--- src/rtl/wb_rst_seq.sv ---
// Wishbone SYSCON reset sequencer: merges reset requests, drains the bus (bounded),
// then drives a minimum-width reset pulse with async released before sync.
module wb_rst_seq #(
  parameter int unsigned REQ_CNT      = 4,
  parameter int unsigned RST_CYCLES   = 16,
  parameter int unsigned DRAIN_CYCLES = 64,
  parameter int unsigned RELEASE_GAP  = 4
) (
  input  logic               clk_i,
  input  logic               sync_rst_i,
  input  logic [REQ_CNT-1:0] req_i,
  input  logic               bus_cyc_i,
  output logic               async_rst_o,
  output logic               sync_rst_o,
  output logic [REQ_CNT-1:0] cause_o,
  output logic               forced_o,
  output logic               busy_o
);

  localparam int unsigned MAX_A = (RST_CYCLES > DRAIN_CYCLES) ? RST_CYCLES : DRAIN_CYCLES;
  localparam int unsigned MAX_V = (MAX_A > RELEASE_GAP) ? MAX_A : RELEASE_GAP;
  localparam int unsigned CW    = (MAX_V > 0) ? $clog2(MAX_V + 1) : 1;
  localparam bit          NO_DRAIN = (DRAIN_CYCLES == 0);
  localparam bit          HAS_GAP  = (RELEASE_GAP > 0);
  localparam logic [CW-1:0] RST_LOAD   = CW'(RST_CYCLES - 1);
  localparam logic [CW-1:0] DRAIN_LOAD = CW'(NO_DRAIN ? 0 : DRAIN_CYCLES - 1);
  localparam logic [CW-1:0] GAP_LOAD   = CW'(HAS_GAP ? RELEASE_GAP - 1 : 0);

  typedef enum logic [1:0] {
    ST_IDLE    = 2'd0,
    ST_DRAIN   = 2'd1,
    ST_ASSERT  = 2'd2,
    ST_RELEASE = 2'd3
  } state_t;

  state_t             state, state_nxt;
  logic [CW-1:0]      cnt, cnt_nxt;
  logic [REQ_CNT-1:0] cause_nxt;
  logic               forced_nxt;
  logic               async_nxt, sync_nxt, busy_nxt;
  logic               any_req;

  assign any_req = |req_i;

  // State, counter and registered outputs; sync_rst_i overrides everything.
  always_ff @(posedge clk_i) begin
    if (sync_rst_i) begin
      state       <= ST_ASSERT;
      cnt         <= RST_LOAD;
      async_rst_o <= 1'b1;
      sync_rst_o  <= 1'b1;
      busy_o      <= 1'b1;
      cause_o     <= '0;
      forced_o    <= 1'b0;
    end else begin
      state       <= state_nxt;
      cnt         <= cnt_nxt;
      async_rst_o <= async_nxt;
      sync_rst_o  <= sync_nxt;
      busy_o      <= busy_nxt;
      cause_o     <= cause_nxt;
      forced_o    <= forced_nxt;
    end
  end

  // Next-state logic; reset lines follow the state one cycle later.
  always_comb begin
    state_nxt  = state;
    cnt_nxt    = cnt;
    cause_nxt  = cause_o;
    forced_nxt = forced_o;
    async_nxt  = (state == ST_ASSERT);
    sync_nxt   = (state == ST_ASSERT) || (state == ST_RELEASE);
    busy_nxt   = (state != ST_IDLE);

    case (state)
      ST_IDLE: begin
        if (any_req) begin
          cause_nxt  = req_i;
          forced_nxt = 1'b0;
          if (!bus_cyc_i || NO_DRAIN) begin
            state_nxt  = ST_ASSERT;
            cnt_nxt    = RST_LOAD;
            forced_nxt = bus_cyc_i;
          end else begin
            state_nxt = ST_DRAIN;
            cnt_nxt   = DRAIN_LOAD;
          end
        end
      end

      ST_DRAIN: begin
        cause_nxt = cause_o | req_i;
        if (!bus_cyc_i) begin
          state_nxt = ST_ASSERT;
          cnt_nxt   = RST_LOAD;
        end else if (cnt == '0) begin
          state_nxt  = ST_ASSERT;
          cnt_nxt    = RST_LOAD;
          forced_nxt = 1'b1;
        end else begin
          cnt_nxt = cnt - CW'(1);
        end
      end

      ST_ASSERT: begin
        cause_nxt = cause_o | req_i;
        if (any_req) begin
          cnt_nxt = RST_LOAD;
        end else if (cnt == '0) begin
          if (HAS_GAP) begin
            state_nxt = ST_RELEASE;
            cnt_nxt   = GAP_LOAD;
          end else begin
            state_nxt = ST_IDLE;
          end
        end else begin
          cnt_nxt = cnt - CW'(1);
        end
      end

      ST_RELEASE: begin
        if (any_req) begin
          cause_nxt = cause_o | req_i;
          state_nxt = ST_ASSERT;
          cnt_nxt   = RST_LOAD;
        end else if (cnt == '0) begin
          state_nxt = ST_IDLE;
        end else begin
          cnt_nxt = cnt - CW'(1);
        end
      end

      default: state_nxt = ST_IDLE;
    endcase
  end

endmodule

--- config.mk ---
export PLATFORM = ihp-sg13g2
export DESIGN_NAME = wb_rst_seq
export DESIGN_NICKNAME = d
export VERILOG_FILES = /design/src/rtl/wb_rst_seq.sv
export SDC_FILE = /design/constraint.sdc
export NUM_CORES = 1
export LEC_CHECK = 0
export BUFFER_PORTS_ARGS = -buffer_cell sg13g2_buf_2
export CAP_MARGIN = 20
export CORE_MARGIN = 24
export CORE_UTILIZATION = 35
export CTS_CLUSTER_DIAMETER = 30
export CTS_CLUSTER_SIZE = 4
export DETAILED_ROUTE_END_ITERATION = 8
export PLACE_DENSITY_LB_ADDON = 0.15
export RECOVER_POWER = 50
export SYNTH_ARGS = -nofsm -noshare
export SYNTH_HDL_FRONTEND = slang
export SYNTH_SLANG_ARGS = --single-unit
--- constraint.sdc ---
create_clock -name clk_i -period 2.7 [get_ports clk_i]
set_input_delay 0.54 -clock clk_i [delete_from_list [all_inputs] [get_ports clk_i]]
set_output_delay 0.54 -clock clk_i [all_outputs]
set_load 0.02 [all_outputs]
* Yosys cells after proc, flatten, opt, wreduce, memory -nomap -nowiden *
Index checks and enable logic that the tools add are counted.

word-level totals
  register bits after elaboration = 17
  output and inout bits = 8
  word-level logic and storage cells = 57

cells by class
  add/subtract/negate cells = 1
  equality and inequality tests = 12
  multiplexer cells = 25
  bitwise logic cells = 1
  reduce and logical (&&, ||, !) cells = 11

operators with widths
  operator                                                number
  2-to-1 mux 7 bit                                        7
  one-hot mux 7 bit (4 select lines)                      1
  2-to-1 mux 2 bit                                        8
  one-hot mux 4 bit (3 select lines)                      1
  inequality test 2 bit (second input constant)           5
  2-to-1 mux 4 bit                                        2
  one-hot mux 2 bit (4 select lines)                      1
  zero test 7 bit                                         1
  subtractor 7 x 1 -> 7 bit (second input constant)       1
  2-to-1 mux 6 bit                                        1
  inequality test 3 bit (second input constant)           2
  AND reduction 5 bit                                     1
  equality test 2 bit (second input constant)             2
  bitwise OR 4 bit                                        1
  AND reduction 2 bit                                     2
  AND reduction 4 bit                                     1
  nonzero test 2 bit                                      2
  OR reduction 4 bit                                      1
  2-to-1 mux 1 bit                                        3
  inequality test 3 x 2 -> 1 bit (second input constant)  1
  equality test 2 x 1 -> 1 bit (second input constant)    1
  zero test 2 bit                                         1
  inequality test 2 x 1 -> 1 bit (second input constant)  1
  one-hot mux 1 bit (2 select lines)                      1
  2 further kinds                                         2

* Depth between registers and ports, before layout *
  depth after elaboration = 4
  depth in mapped cells = 6
  mapped depth without buffers = 5

* Worst setup path after synthesis *
Ideal clock, no wire load.

  path kind = in2reg
  start = input port req_i[2]
  end = register cnt[0]
  setup time = 123 ps
  arrival = 1354 ps
  path slack = 1224 ps
  cell stages on the path = 5
  buffers on the path = 0
  path through = nor4_2 > nand3_1 > o21ai_1 > mux2_1 > nand2_2

on the way
  longest elaborated chain between the ends = 3
  elaborated cells on any way between the ends = 7

ends and longest elaborated chain
  element                                                                    line  source
  from (decl)                                                                11    input logic [REQ_CNT-1:0] req_i,
  OR reduction 4 bit (*)                                                     43    assign any_req = |req_i;
  2-to-1 mux 7 bit (tied with other cells)                                   123   if (any_req) begin
  one-hot mux 7 bit (4 select lines) or AND reduction 2 bit (tied branches)  -
  to (signal assigned)                                                       57    cnt <= cnt_nxt;
  to (decl)                                                                  37    logic [CW-1:0] cnt, cnt_nxt;

Mark *: on every way between the ends. The rest lies on a longest branch, timed or not.
A chain may end at the register's enable or synchronous reset.

* Final worst setup path *
Same ends and word-level chain as after synthesis.

==> flow_summary_export.csv <==
group,metric,value,unit
routing,wl_per_cell,21.4,um
hold_path,holdCritStartpoint,"forced_o",
layout,design_area,2040,sq um
global_routing,grt_max_degree,9,
yosys,syn_area_per_cell,15.5,sq um
sta,skew,4.28,ps
clock_tree,cts_buffers,5,
clock_tree,insertion_delay,180,ps
clock_tree,cts_root_buf,"buf_4",
layout,synthToLayoutAreaGrowth,16.5,%
routing,drc,0,
sta,final_max_slew_viol_count,0,
sta,final_hold_viol_count,0,
worst_setup_path,ff2ff_path_depth,5,
sta,finalWorstPathRequiredPeriod,1810,ps
power_and_ir_drop,total_power,481,uW
placement,placed_area,1970,sq um
placement,pre_cts_ws,970,ps
layout,fin_nets,156,
sta,fmax,551,MHz
yosys,yosysSeqAreaShare,47.7,%
routing,drt-total-wl,3220,um
worst_setup_path,worstPathArrival,1880,ps
floorplan,die_w,119,um
routing,dr.pass1.iters,4,
clock_tree,cts_setup_buffers,0,
worst_setup_path,startpoint_type,"primary input",
yosys,synth-seq-cells,17,
global_routing,grt_overflow,0,
yosys,synthFlopType,"dfrbpq_1",
routing,ant_nets,0,
floorplan,core_area,4800,sq um
routing,via_per_inst,5.87,
routing,wl_metal3,1470,um
worst_setup_path,reg2reg_to,"cnt[0]",
floorplan,die_height,119,um
clock_tree,cts.sinks,17,
floorplan,ioPinCount,15,
global_routing,grt_pass1_vias,859,
sta,drv_fanout,0,
power_and_ir_drop,p_leak,177,nW
clock_tree,cts_buffer_depth,2,
floorplan,row_count,18,
hold_path,min_to,"forced_o",
routing,metal4_length,130,um
clock_tree,post_cts_resized,0,
yosys,syn_area,1750,sq um
sta,worst_pin_slew,623,ps
floorplan,die_area,14100,sq um
clock_tree,cts_hold_buf,0,
clock_tree,cts_tree,"done",
global_routing,grt_pass1_wl,5280,um
sta,setup_viol,0,
power_and_ir_drop,vdd_drop_max,1480,uV
layout,layout_common_cells,"o21ai_1 (18), dfrbpq_1 (17), tiehi (17), nor2_1 (12), buf_1 (12)",
hold_path,hold_path.class,"register to register",
sta,period_share,67.2,%
layout,n_antenna_cell,0,
placement,gp_congestion,0.492,
worst_setup_path,rrSetupSlack,1310,ps
sta,setup_ws,885,ps
sta,tns,0,ps
yosys,synth.distinct_cells,28,
hold_path,holdPathStages,2,
placement,portBuffers,14,
flow_run,maxCapViolations,0,
floorplan,start_util,36.4,%
worst_setup_path,critPathMaxFanout,8,
global_routing,track_usage,3.46,%
sta,max_slew_margin,75.2,%
routing,num_vias,881,
global_routing,antenna_found_initial,0,
routing,wirelength_metal2,1620,um
worst_setup_path,cp_data_required_time,2770,ps
worst_setup_path,end_kind,"register",
placement,post-dp-hpwl,2500,um
clock_tree,h-tree-depth,2,
status,status,"finished clean",
yosys,netlist_instances,113,
layout,drive_gt1_share,10.7,%
worst_setup_path,critPathKind,"primary input to register",
yosys,ys_warn_count,1,
power_and_ir_drop,power.density,236,nW/um^2
routing,drt_iter0_drc,126,
layout,final_common_cell,"o21ai_1",
sta,rsz0062_at_grt,"false",
worst_setup_path,rr_startpoint,"cnt[0]",
floorplan,tap_cells,0,
clock_tree,path_clk_slew,40,ps
[how the worst max path moves through the flow]
stage,startpoint,cells after the start,endpoint
floorplan,req_i[2],5,cnt[0]
global placement,req_i[2],6,cnt[0]
detailed placement,req_i[2],6,cnt[0]
CTS,req_i[2],6,cnt[0]
global route,req_i[2],6,cnt[0]
finish,req_i[2],6,cnt[0]
[metal layers]
| layer | vias to the layer above | part of all wire [%] | track usage (%) |
|---|---|---|---|
| Metal5 | - | 0 | 0 |
| Metal4 | 0 | 4.0 | 0 |
| Metal3 | 22 | 46 | 5.67 |
| Metal2 | 386 | 50 | 8.52 |
| Metal1 | 473 | - | - |
[state kept, by name, indices dropped and copies added, names as in the netlist]
name / count
cause_o: 4
cnt: 7
async_rst_o: 1
forced_o: 1
busy_o: 1
state: 2
sync_rst_o: 1
[per-stage QoR]
| stage | hold slack, ps | std cells | util, % |
|---|---|---|---|
| floorplan | 286 | 129 | - |
| global placement | 298 | 142 | 41.1 |
| detailed placement | 297 | 142 | 41.1 |
| CTS | 308 | 150 | 43.0 |
| global route | 332 | 150 | 42.4 |
| finish | 303 | 150 | 42.4 |
[Yosys cell counts (3+ instances only)]
cell type  count  area [sq um]
nor3_1         8          72.6
a22oi_1        3          32.5
dfrbpq_1      17           833
o21ai_1       18           163
nand3_1        3          27.2
nand4_1        3          32.7
nor2_1        12          87.1
nand2_1        8          58.1
a21oi_1        8          72.6
inv_1          6          32.7
nand2b_1       3          27.2
[area by class of cell]
class | count | area (sq um)
flip-flops and latches | 17 | 833
inverters | 6 | 32.7
fillers | 318 | 2770
clock buffers | 5 | 72.6
clock inverters | 3 | 16.3
tie cells | 17 | 123
multi-input cells | 85 | 826
repair buffers | 17 | 132
[kinds of logic (layout without fill, tap and decap cells)]
logic type,Yosys count,after routing,share of synthesized area (%)
buffers and inverters,10,31,4.05
AOI/OAI and AO/OA,33,33,18.6
other,1,17,0.415
and+or+nand+nor,50,50,27.2
DFF,17,17,47.7
muxes,2,2,2.08
[report_power, final]
group / internal [mW] / switching [mW] / total, mW
sequential: 0.327 / 0.00151 / 0.329
combinational: 0.00697 / 0.0145 / 0.0215
clock: 0.0712 / 0.0595 / 0.131
[critical path: stages]
cell     delay (ps)
buf_2            70
nor4_1          530
nand3_1         180
o21ai_1         330
mux2_1          190
nand2_2          50
(Power assumes the default switching activity.)
